File: src/rtl/lcd_scan_pkg.sv
// lcd_scan_pkg: phase encoding, default panel timing and counter width
// shared by the 480x272 LCD scan generator and its axis counters.
package lcd_scan_pkg;

    localparam int CNT_W = 10;

    typedef enum logic [1:0] {
        ACTIVE,
        FRONT,
        SYNC,
        BACK
    } scan_phase_t;

    localparam int DEF_PCLK_DIV = 3;
    localparam int DEF_H_ACTIVE = 480;
    localparam int DEF_H_FRONT  = 2;
    localparam int DEF_H_SYNC   = 41;
    localparam int DEF_H_BACK   = 2;
    localparam int DEF_V_ACTIVE = 272;
    localparam int DEF_V_FRONT  = 2;
    localparam int DEF_V_SYNC   = 10;
    localparam int DEF_V_BACK   = 2;

    function automatic scan_phase_t next_phase(input scan_phase_t p);
        scan_phase_t n;
        n = ACTIVE;
        unique case (p)
            ACTIVE: n = FRONT;
            FRONT:  n = SYNC;
            SYNC:   n = BACK;
            BACK:   n = ACTIVE;
        endcase
        return n;
    endfunction

endpackage

File: src/rtl/lcd_scan_axis.sv
// lcd_scan_axis: one timing axis (horizontal or vertical) cycling through
// ACTIVE/FRONT/SYNC/BACK; wrap flags the advance that leaves BACK.
module lcd_scan_axis
    import lcd_scan_pkg::*;
(
    input  logic             clock,
    input  logic             reset,
    input  logic             advance,
    input  logic [CNT_W-1:0] len_active,
    input  logic [CNT_W-1:0] len_front,
    input  logic [CNT_W-1:0] len_sync,
    input  logic [CNT_W-1:0] len_back,
    output scan_phase_t      phase,
    output logic [CNT_W-1:0] count,
    output logic             wrap
);

    scan_phase_t      phase_next;
    logic [CNT_W-1:0] count_next;
    logic [CNT_W-1:0] cur_len;
    logic             last;

    always_comb begin
        cur_len = len_active;
        unique case (phase)
            ACTIVE: cur_len = len_active;
            FRONT:  cur_len = len_front;
            SYNC:   cur_len = len_sync;
            BACK:   cur_len = len_back;
        endcase
    end

    assign last = (count == cur_len - CNT_W'(1));
    assign wrap = advance && last && (phase == BACK);

    always_comb begin
        phase_next = phase;
        count_next = count;
        if (advance) begin
            if (last) begin
                count_next = '0;
                phase_next = next_phase(phase);
            end else begin
                count_next = count + CNT_W'(1);
            end
        end
    end

    always_ff @(posedge clock) begin
        if (reset) begin
            phase <= ACTIVE;
            count <= '0;
        end else begin
            phase <= phase_next;
            count <= count_next;
        end
    end

endmodule

File: src/rtl/lcd_480x272_scan.sv
// lcd_480x272_scan: scan generator and registered pixel output stage for the
// Tang Nano 9K 480x272 panel; LCD_480X272_SCAN_TEST_PATTERN_EN selects colour bars.
module lcd_480x272_scan
    import lcd_scan_pkg::*;
#(
    parameter int pclk_div = DEF_PCLK_DIV,
    parameter int h_active = DEF_H_ACTIVE,
    parameter int h_front  = DEF_H_FRONT,
    parameter int h_sync   = DEF_H_SYNC,
    parameter int h_back   = DEF_H_BACK,
    parameter int v_active = DEF_V_ACTIVE,
    parameter int v_front  = DEF_V_FRONT,
    parameter int v_sync   = DEF_V_SYNC,
    parameter int v_back   = DEF_V_BACK
) (
    input  logic       clock,
    input  logic       reset,
    output logic [8:0] x,
    output logic [8:0] y,
    input  logic [4:0] red,
    input  logic [5:0] green,
    input  logic [4:0] blue,
    output logic       frame_start,
    output logic       lcd_pclk,
    output logic       lcd_de,
    output logic       lcd_hsync,
    output logic       lcd_vsync,
    output logic [4:0] lcd_red,
    output logic [5:0] lcd_green,
    output logic [4:0] lcd_blue
);

    localparam int DIV_W = $clog2(pclk_div);
    localparam logic [DIV_W-1:0] DIV_LAST = DIV_W'(pclk_div - 1);
    localparam logic [DIV_W-1:0] DIV_HALF = DIV_W'(pclk_div / 2);

    logic [DIV_W-1:0] div_cnt;
    logic [DIV_W-1:0] div_next;
    logic             tick;

    assign tick     = (div_cnt == DIV_LAST);
    assign div_next = tick ? '0 : div_cnt + DIV_W'(1);

    scan_phase_t      h_phase;
    scan_phase_t      v_phase;
    logic [CNT_W-1:0] h_count;
    logic [CNT_W-1:0] v_count;
    logic             h_wrap;
    logic             v_wrap;
    logic             active;

    lcd_scan_axis u_h_axis (
        .clock      (clock),
        .reset      (reset),
        .advance    (tick),
        .len_active (CNT_W'(h_active)),
        .len_front  (CNT_W'(h_front)),
        .len_sync   (CNT_W'(h_sync)),
        .len_back   (CNT_W'(h_back)),
        .phase      (h_phase),
        .count      (h_count),
        .wrap       (h_wrap)
    );

    lcd_scan_axis u_v_axis (
        .clock      (clock),
        .reset      (reset),
        .advance    (tick && h_wrap),
        .len_active (CNT_W'(v_active)),
        .len_front  (CNT_W'(v_front)),
        .len_sync   (CNT_W'(v_sync)),
        .len_back   (CNT_W'(v_back)),
        .phase      (v_phase),
        .count      (v_count),
        .wrap       (v_wrap)
    );

    assign active = (h_phase == ACTIVE) && (v_phase == ACTIVE);
    assign x      = active ? h_count[8:0] : '0;
    assign y      = active ? v_count[8:0] : '0;

    logic unused_cnt_msb;
    assign unused_cnt_msb = h_count[CNT_W-1] ^ v_count[CNT_W-1];

    logic [4:0] pix_r;
    logic [5:0] pix_g;
    logic [4:0] pix_b;

`ifdef LCD_480X272_SCAN_TEST_PATTERN_EN
    localparam int BAR_W = h_active / 8;

    logic [2:0] bar;
    logic       unused_rgb;

    // Bar index from seven threshold compares instead of a divider
    always_comb begin
        bar = '0;
        for (int k = 1; k < 8; k++) begin
            if (CNT_W'(x) >= CNT_W'(k * BAR_W))
                bar = bar + 3'd1;
        end
    end

    assign pix_r      = {5{bar[2]}};
    assign pix_g      = {6{bar[1]}};
    assign pix_b      = {5{bar[0]}};
    assign unused_rgb = ^{red, green, blue};
`else
    assign pix_r = red;
    assign pix_g = green;
    assign pix_b = blue;
`endif

    always_ff @(posedge clock) begin
        if (reset) begin
            div_cnt     <= '0;
            lcd_pclk    <= 1'b0;
            frame_start <= 1'b0;
            lcd_de      <= 1'b0;
            lcd_hsync   <= 1'b1;
            lcd_vsync   <= 1'b1;
            lcd_red     <= '0;
            lcd_green   <= '0;
            lcd_blue    <= '0;
        end else begin
            div_cnt     <= div_next;
            lcd_pclk    <= (div_next >= DIV_HALF);
            // Frame wrap lands both axes on (0,0) at this edge
            frame_start <= tick && h_wrap && v_wrap;
            if (tick) begin
                lcd_de    <= active;
                lcd_hsync <= (h_phase != SYNC);
                lcd_vsync <= (v_phase != SYNC);
                lcd_red   <= active ? pix_r : '0;
                lcd_green <= active ? pix_g : '0;
                lcd_blue  <= active ? pix_b : '0;
            end
        end
    end

endmodule

File: config.mk
export PLATFORM = asap7
export DESIGN_NAME = lcd_480x272_scan
export DESIGN_NICKNAME = d
export VERILOG_FILES = /design/src/rtl/lcd_scan_pkg.sv /design/src/rtl/lcd_scan_axis.sv /design/src/rtl/lcd_480x272_scan.sv
export SDC_FILE = /design/constraint.sdc
export NUM_CORES = 1
export LEC_CHECK = 0
export BUFFER_PORTS_ARGS = -buffer_cell BUFx2_ASAP7_75t_R
export CORE_MARGIN = 1.5
export CORE_UTILIZATION = 45
export CORNER = TC
export CTS_BUF_LIST = BUFx4_ASAP7_75t_R BUFx8_ASAP7_75t_R BUFx16f_ASAP7_75t_R
export DETAILED_ROUTE_END_ITERATION = 10
export GPL_ROUTABILITY_DRIVEN = 1
export PLACE_DENSITY = 0.69
export SYNTH_ARGS = -nofsm -noshare
export SYNTH_HDL_FRONTEND = slang
export SYNTH_SLANG_ARGS = --single-unit
File: constraint.sdc
# times in ps, capacitances in fF
create_clock -name clock -period 835 [get_ports clock]
set_input_delay 125.25 -clock clock [delete_from_list [all_inputs] [get_ports clock]]
set_output_delay 125.25 -clock clock [all_outputs]
set_load 0.5 [all_outputs]
==> results of run 1 <==
layout by cell type (no fill, tap or decap), drive strengths merged, types with 2 or more instances in the layout:
cell type / count
AND2: 30
DFFHQN: 47
INV: 38
AND3: 37
NOR2: 16
OA211: 2
AO211: 2
OR3: 17
OAI21: 8
OR2: 10
OA21: 5
BUF: 63
OR4: 7
XNOR2: 2
AO21: 27
AND4: 3
AOI21: 3
NAND2: 14
layer usage:
metal | GRT usage, % | share of wire, %
M7 | 0 | 0
M6 | 0 | 0
M5 | 1.49 | 2.9
M4 | 2.43 | 9.3
M3 | 10.3 | 41
M2 | 13.9 | 47
flip-flops by register name (all words and copies together), names as in the netlist:
signal and count:
u_h_axis.count 10, u_v_axis.count 10, lcd_green 6, lcd_blue 5, lcd_red 5, div_cnt 2
u_h_axis.phase 2, u_v_axis.phase 2, frame_start 1, lcd_de 1, lcd_hsync 1, lcd_pclk 1
lcd_vsync 1
worst max-delay path, stage by stage, from the launching register on:
cell,delay (ps)
DFFHQNx1,91
NAND2x2,35
NOR2x1,73
AND2x2,47
BUFx2,20
how the worst max path moves through the flow:
stage	startpoint	end	slack [ps]	cells past startpoint
5_1_grt	u_h_axis.phase[0]	y[0]	370	4
4_1_cts	u_h_axis.phase[0]	y[0]	381	4
3_3_place_gp	u_h_axis.phase[0]	y[3]	452	4
2_1_floorplan	u_v_axis.phase[0]	x[0]	535	5
6_report	u_h_axis.phase[0]	y[0]	383	4
3_5_place_dp	u_h_axis.phase[0]	y[3]	451	4
cell type report:
class / count / area, sq um / area share [%]
Multi-Input combinational cell: 192 / 18.5 / 45.1
Inverter: 37 / 1.62 / 3.94
Tap cell: 64 / 1.87 / 4.55
Sequential cell: 47 / 13.7 / 33.4
Clock buffer: 7 / 1.15 / 2.81
Timing Repair Buffer: 56 / 4.08 / 9.95
Clock inverter: 1 / 0.117 / 0.284
through the flow:
stage / worst slack (ps) / hold WS [ps] / utilization, %
4_1_cts: 381 / 68.6 / 53.6
3_3_place_gp: 452 / 68.6 / 52.0
3_5_place_dp: 451 / 69.4 / 52.0
2_1_floorplan: 535 / 64.6 / -
6_report: 383 / 68.7 / 53.6
5_1_grt: 370 / 70.5 / 53.6
power groups by stage:
stage,Clock (uW),Sequential (uW),Combinational (uW)
floorplan,0,71.6,7.49
finish,51.4,69.0,10.1
detailed placement,0,71.9,10.1
global route,53.9,69.1,10.7
global placement,0,71.9,10.1
CTS,52.1,69.0,10.2
kinds of logic (layout without fill, tap and decap cells):
logic type | Yosys count | in the layout | share of synthesized area [%]
AOI/OAI and AO/OA | 51 | 51 | 15.4
and+or+nand+nor | 138 | 138 | 35.4
xor gates and xnor gates | 3 | 3 | 1.40
buffers and inverters | 57 | 101 | 9.17
DFF | 47 | 47 | 38.7
==> qor.csv, run 1 <==
stage,metric,value,unit
outcome,status,"complete, no violations",
sta,Slew @ Worst Pin,253,ps
min_path,worst min-delay path category,reg -> reg,
floorplanning,Die X,11.9,um
critical_path,FF-to-FF setup slack,505,ps
detailed_routing,drt wl/cell,1.62,um
floorplanning,floorplan row count,32,
synth,Yosys warnings,1,
sta,worst clock skew,4.16,ps
critical_path,Critical Path AT,326,ps
sta,Sum Neg Setup Slack,0,ps
finish,area delta synth->final,15.7,%
power,PwrDens,3180,mW/mm^2
min_path,worst hold path startpoint,u_h_axis.count[3],
power,clock share of power,39.4,%
detailed_routing,DR WL M4,61,um
sta,RSZ-0062 raised after global routing,false,
detailed_routing,routed vias/inst,6.11,
critical_path,Reg2Reg Launch Point,u_h_axis.phase[0],
sta,"Slew Viols, Final",0,
clock_tree,CTS tree,built,
floorplanning,Core ar.,76.5,sq um
clock_tree,CTS Buf Count,5,
synth,Syn Std Cell Area,35.5,sq um
sta,Max Freq,2210,MHz
detailed_routing,drt pass-1 iters,3,
sta,slew margin rel.,20.8,%
synth,synthesized area per cell,0.120,sq um
synth,post-synth cell types,33,
critical_path,CP startpoint kind,register,
power,maximum VDD drop,1.20,mV
clock_tree,# Post-CTS Setup Buffers,0,
finish,ratio of cells with drive above 1 in the final layout,34.1,%
detailed_routing,Residual DRC,0,
power,Net Sw Power,29.0,uW
power,combinational share of power,7.7,%
finish,Final nets,357,
clock_tree,Clk Tree Root Cell,BUFx4,
min_path,hold path cells,2,
min_path,Worst Hold End,u_h_axis.count[3],
synth,share of flip-flops with an asynchronous set or reset,0,%
critical_path,Reg2Reg Capture Point,u_v_axis.count[8],
power,Pint,101,uW
detailed_routing,WL M2,304,um
run,MaxCap Viol Count,0,
placed_design,GP Congestion,0.519,
clock_tree,Skew-Pair Late Insertion Delay,59,ps
power,sequential power share,52.9,%
critical_path,largest fanout on the critical path,24,
synth,"Net Count, Synth",314,
floorplanning,I/O pin count,57,
sta,period utilization,54.1,%
critical_path,Worst R2R Path Depth,6,
global_route,first-pass GRT wire length,1060,um
critical_path,Worst EP required,710,ps
finish,"non-filler cells, final",404,
floorplanning,initial core utilization,46.3,%
clock_tree,Clock Sinks,47,
finish,fillers,435,
clock_tree,Longest Clk Path Bufs,2,
power,Net Sw Frac,22.2,%
global_route,grt ovf,0,
finish,n_diodes,0,
synth,"FF+latch count, synth",47,
floorplanning,Die ar.,141,sq um
synth,dominant cell type by area after synthesis,DFFHQNx1,
detailed_routing,Routed WL,653,um
detailed_routing,DR vias,2467,
global_route,total global-route track usage,5.76,%
floorplanning,Die H,11.9,um
power,leakage,0.0405,uW
clock_tree,Worst-path clk slew,29,ps
synth,Post-Synthesis Cells,296,
detailed_routing,M3 WL,267,um
clock_tree,htree depth,2,
clock_tree,Post-CTS Hold Fix Bufs,0,
placed_design,DP HPWL,477,um
finish,final instance area,41.0,sq um
placed_design,IO Port Bufs,56,
synth,register area share after synthesis,38.7,%
synth,top cell type's share of synthesized area,38.7,%
global_route,vias in the first global route,2278,
detailed_routing,Routed Antenna Nets,0,
power,total power,130,uW
synth,Post-synth top flop,DFFHQNx1,
global_route,pin count of the biggest net entering global routing,39,
critical_path,Setup crit end kind,output pin,
synth,"top cells by count, synth","47 x DFFHQNx1, 37 x AND3x1, 37 x INVx1",
critical_path,WS Path Type,reg -> out,
synth,Synth area leaders,"DFFHQNx1 39%, AND3x1 9.1%, AND2x2 7.2%",
sta,Final Setup Violations,0,
placed_design,placed cell area,39.8,sq um
detailed_routing,initial DRC count,26,
clock_tree,Post-CTS Resized,0,
placed_design,Inst Count DP,396,
sta,"Hold Violations, Final",0,
sta,final worst path period need,452,ps
synth,top-count cell post-synth,DFFHQNx1,
(Power assumes the default switching activity.)
==> run 2: changes to the inputs <==
Settings changed: ABC_AREA from default to 1, PLACE_DENSITY 0.69 to 0.7.
Clock period 835 ps to 368 ps, I/O delays scaled along.
==> qor.csv, run 2 <==
stage,metric,value,unit
outcome,status,"complete, no violations",
sta,Final Setup Violations,0,
placed_design,GP Congestion,0.545,
detailed_routing,Residual DRC,0,
finish,area delta synth->final,15.0,%
detailed_routing,WL M2,332,um
finish,most frequent cells in the layout,"56 x BUFx2, 51 x INVx1, 45 x DFFHQNx1, 43 x AND2x2, 28 x NOR2x1",
clock_tree,Post-CTS Resized,0,
sta,worst clock skew,3.62,ps
synth,register area share after synthesis,32.8,%
finish,"commonest non-fill, non-tap cell in the layout",BUFx2,
clock_tree,CTS tree,built,
synth,dominant cell type by area after synthesis,DFFHQNx1,
sta,"Slew Viols, Final",0,
sta,Sum Neg Setup Slack,0,ps
floorplanning,Die ar.,160,sq um
synth,post-synth cell types,31,
clock_tree,Longest Clk Path Bufs,2,
floorplanning,Die H,12.6,um
critical_path,CP endpoint,x[7],
floorplanning,I/O pin count,57,
critical_path,largest fanout on the critical path,11,
finish,Final nets,407,
synth,Post-synth top flop,DFFHQNx1,
sta,"Hold Violations, Final",0,
clock_tree,# Post-CTS Setup Buffers,0,
detailed_routing,initial DRC count,39,
critical_path,Setup crit start,u_h_axis.phase[1],
floorplanning,Die X,12.6,um
finish,n_diodes,0,
synth,Post-Synthesis Cells,333,
clock_tree,Clk Tree Root Cell,BUFx4,
finish,ratio of cells with drive above 1 in the final layout,40.5,%
synth,Synth area leaders,"DFFHQNx1 33%, AND2x2 9.0%, NOR2x1 5.9%",
global_route,grt ovf,0,
clock_tree,CTS Buf Count,5,
global_route,vias in the first global route,2572,
critical_path,Setup crit end kind,output pin,
floorplanning,initial core utilization,46.1,%
placed_design,IO Port Bufs,56,
min_path,worst min-delay path category,in -> reg,
critical_path,WS Path Type,reg -> out,
synth,synthesized area per cell,0.126,sq um
sta,slew margin rel.,74.4,%
power,PwrDens,5840,mW/mm^2
detailed_routing,drt wl/cell,1.61,um
critical_path,"Slowest-stage cell, CP",DFFHQNx2,
critical_path,Critical Path AT,297,ps
synth,top-count cell post-synth,INVx1,
detailed_routing,drt pass-1 iters,3,
detailed_routing,Routed Antenna Nets,0,
detailed_routing,routed vias/inst,5.75,
critical_path,CP startpoint kind,register,
sta,RSZ-0062 raised after global routing,false,
critical_path,Worst EP required,313,ps
synth,share of flip-flops with an asynchronous set or reset,0,%
power,leakage,0.0471,uW
floorplanning,Core ar.,90.8,sq um
synth,"top cells by count, synth","51 x INVx1, 47 x DFFHQNx1, 43 x AND2x2",
finish,biggest regs,"u_h_axis.count: 10 flops, u_v_axis.count: 10 flops, lcd_green: 6 flops",
sta,Hold WS,31.3,ps
sta,Slew @ Worst Pin,81.9,ps
synth,Syn Std Cell Area,41.8,sq um
critical_path,FF-to-FF setup slack,63,ps
synth,Yosys warnings,1,
critical_path,Reg2Reg Launch Point,u_h_axis.phase[0],
sta,final worst path period need,352,ps
clock_tree,htree depth,2,
sta,period utilization,95.8,%
clock_tree,Skew-Pair Late Insertion Delay,57,ps
detailed_routing,DR vias,2647,
global_route,pin count of the biggest net entering global routing,23,
critical_path,Worst R2R Path Depth,9,
critical_path,family with the most delay on the worst path,simple AND/OR/NAND/NOR gates,
critical_path,Levels on crit path,5,
placed_design,DP HPWL,597,um
detailed_routing,Routed WL,739,um
detailed_routing,M3 WL,336,um
global_route,first-pass GRT wire length,1220,um
synth,"FF+latch count, synth",47,
synth,top cell type's share of synthesized area,32.8,%
power,maximum VDD drop,2.89,mV
run,MaxCap Viol Count,0,
critical_path,crit path buf inv count,2,
synth,"Net Count, Synth",351,
clock_tree,Worst-path clk slew,27,ps
detailed_routing,DR WL M4,50,um
floorplanning,floorplan row count,35,
clock_tree,Clock Sinks,47,
global_route,total global-route track usage,5.73,%
sta,Max Freq,2840,MHz
critical_path,Reg2Reg Capture Point,u_v_axis.phase[0],
critical_path,"critical path, cell by cell",NAND2x2 > NOR2x1 > BUFx6f > AND2x2 > BUFx2,
clock_tree,Post-CTS Hold Fix Bufs,0,
critical_path,Worst path max stage delay,89,ps
-- run 2: cell count changes after synthesis, moves of 8 or more --
| cell | delta |
|---|---|
| AO21x1 | -17 |
| NAND2x2 | +8 |
| AND2x2 | +14 |
| AO22x1 | +16 |
| OR3x1 | -14 |
| NOR2x1 | +12 |
| INVx1 | +14 |
| AOI21x1 | +14 |
| AND3x1 | -27 |
| OR2x2 | -10 |
| NAND3x1 | +10 |
-- run 2: cell families after synthesis --
logic type | count (synthesis) | share of synthesized area, %
xor gates and xnor gates | 6 | 2.30
and+or+nand+nor | 140 | 35.6
AOI/OAI and AO/OA | 66 | 18.6
buffers and inverters | 74 | 10.7
DFF | 47 | 32.8
-- run 2: area by class of cell --
type | instances | area (sq um)
clock buffers | 7 | 0.933
multi-input cells | 212 | 23.7
inverters | 60 | 2.93
flip-flops and latches | 47 | 13.7
fillers | 492 | 42.7
clock inverters | 1 | 0.0583
well taps | 70 | 2.04
repair buffers | 63 | 4.75
-- run 2: worst min-delay path by stage --
| stage | start | endpoint | slack [ps] | cells after the start |
|---|---|---|---|---|
| finish | green[1] | lcd_green[1] | 31 | 3 |
| detailed placement | u_v_axis.count[6] | u_v_axis.count[6] | 58 | 1 |
| global route | green[1] | lcd_green[1] | 29 | 3 |
| global placement | u_v_axis.count[6] | u_v_axis.count[6] | 57 | 1 |
| CTS | green[1] | lcd_green[1] | 30 | 3 |
| floorplan | u_v_axis.count[6] | u_v_axis.count[6] | 55 | 1 |
-- run 2: metal layers --
| metal | track usage [%] | share of wire [%] | up-vias |
|---|---|---|---|
| M1 | - | - | 1156 |
| M2 | 14.0 | 45 | 1376 |
| M3 | 10.8 | 45 | 93 |
| M4 | 1.60 | 6.8 | 22 |
| M5 | 1.54 | 2.4 | 0 |
| M6 | 0 | 0 | 0 |
| M7 | 0 | 0 | - |
-- run 2: stage by stage --
| stage | instances | utilization, % | worst slack [ps] | instance area (sq um) | total power, uW |
|---|---|---|---|---|---|
| 2_1_floorplan | 333 | - | 92.7 | 41.8 | 183 |
| 3_3_place_gp | 452 | 51.8 | 56.6 | 47.1 | 191 |
| 3_5_place_dp | 452 | 51.8 | 51.8 | 47.1 | 191 |
| 4_1_cts | 460 | 52.9 | 1.11 | 48.1 | 283 |
| 5_1_grt | 460 | 53.0 | 5.68 | 48.1 | 289 |
| 6_report | 460 | 53.0 | 15.6 | 48.1 | 281 |
-- run 2: report_power, final --
part           internal, uW  leakage [uW]  switching [uW]
combinational          13.4        0.0354            13.4
sequential              155        0.0104            2.02
clock                  48.5       0.00128            48.4
-- run 2: worst min-delay path, stage by stage --
cell    delay (ps)
BUFx2           15
AO22x1          18
AND2x2          18
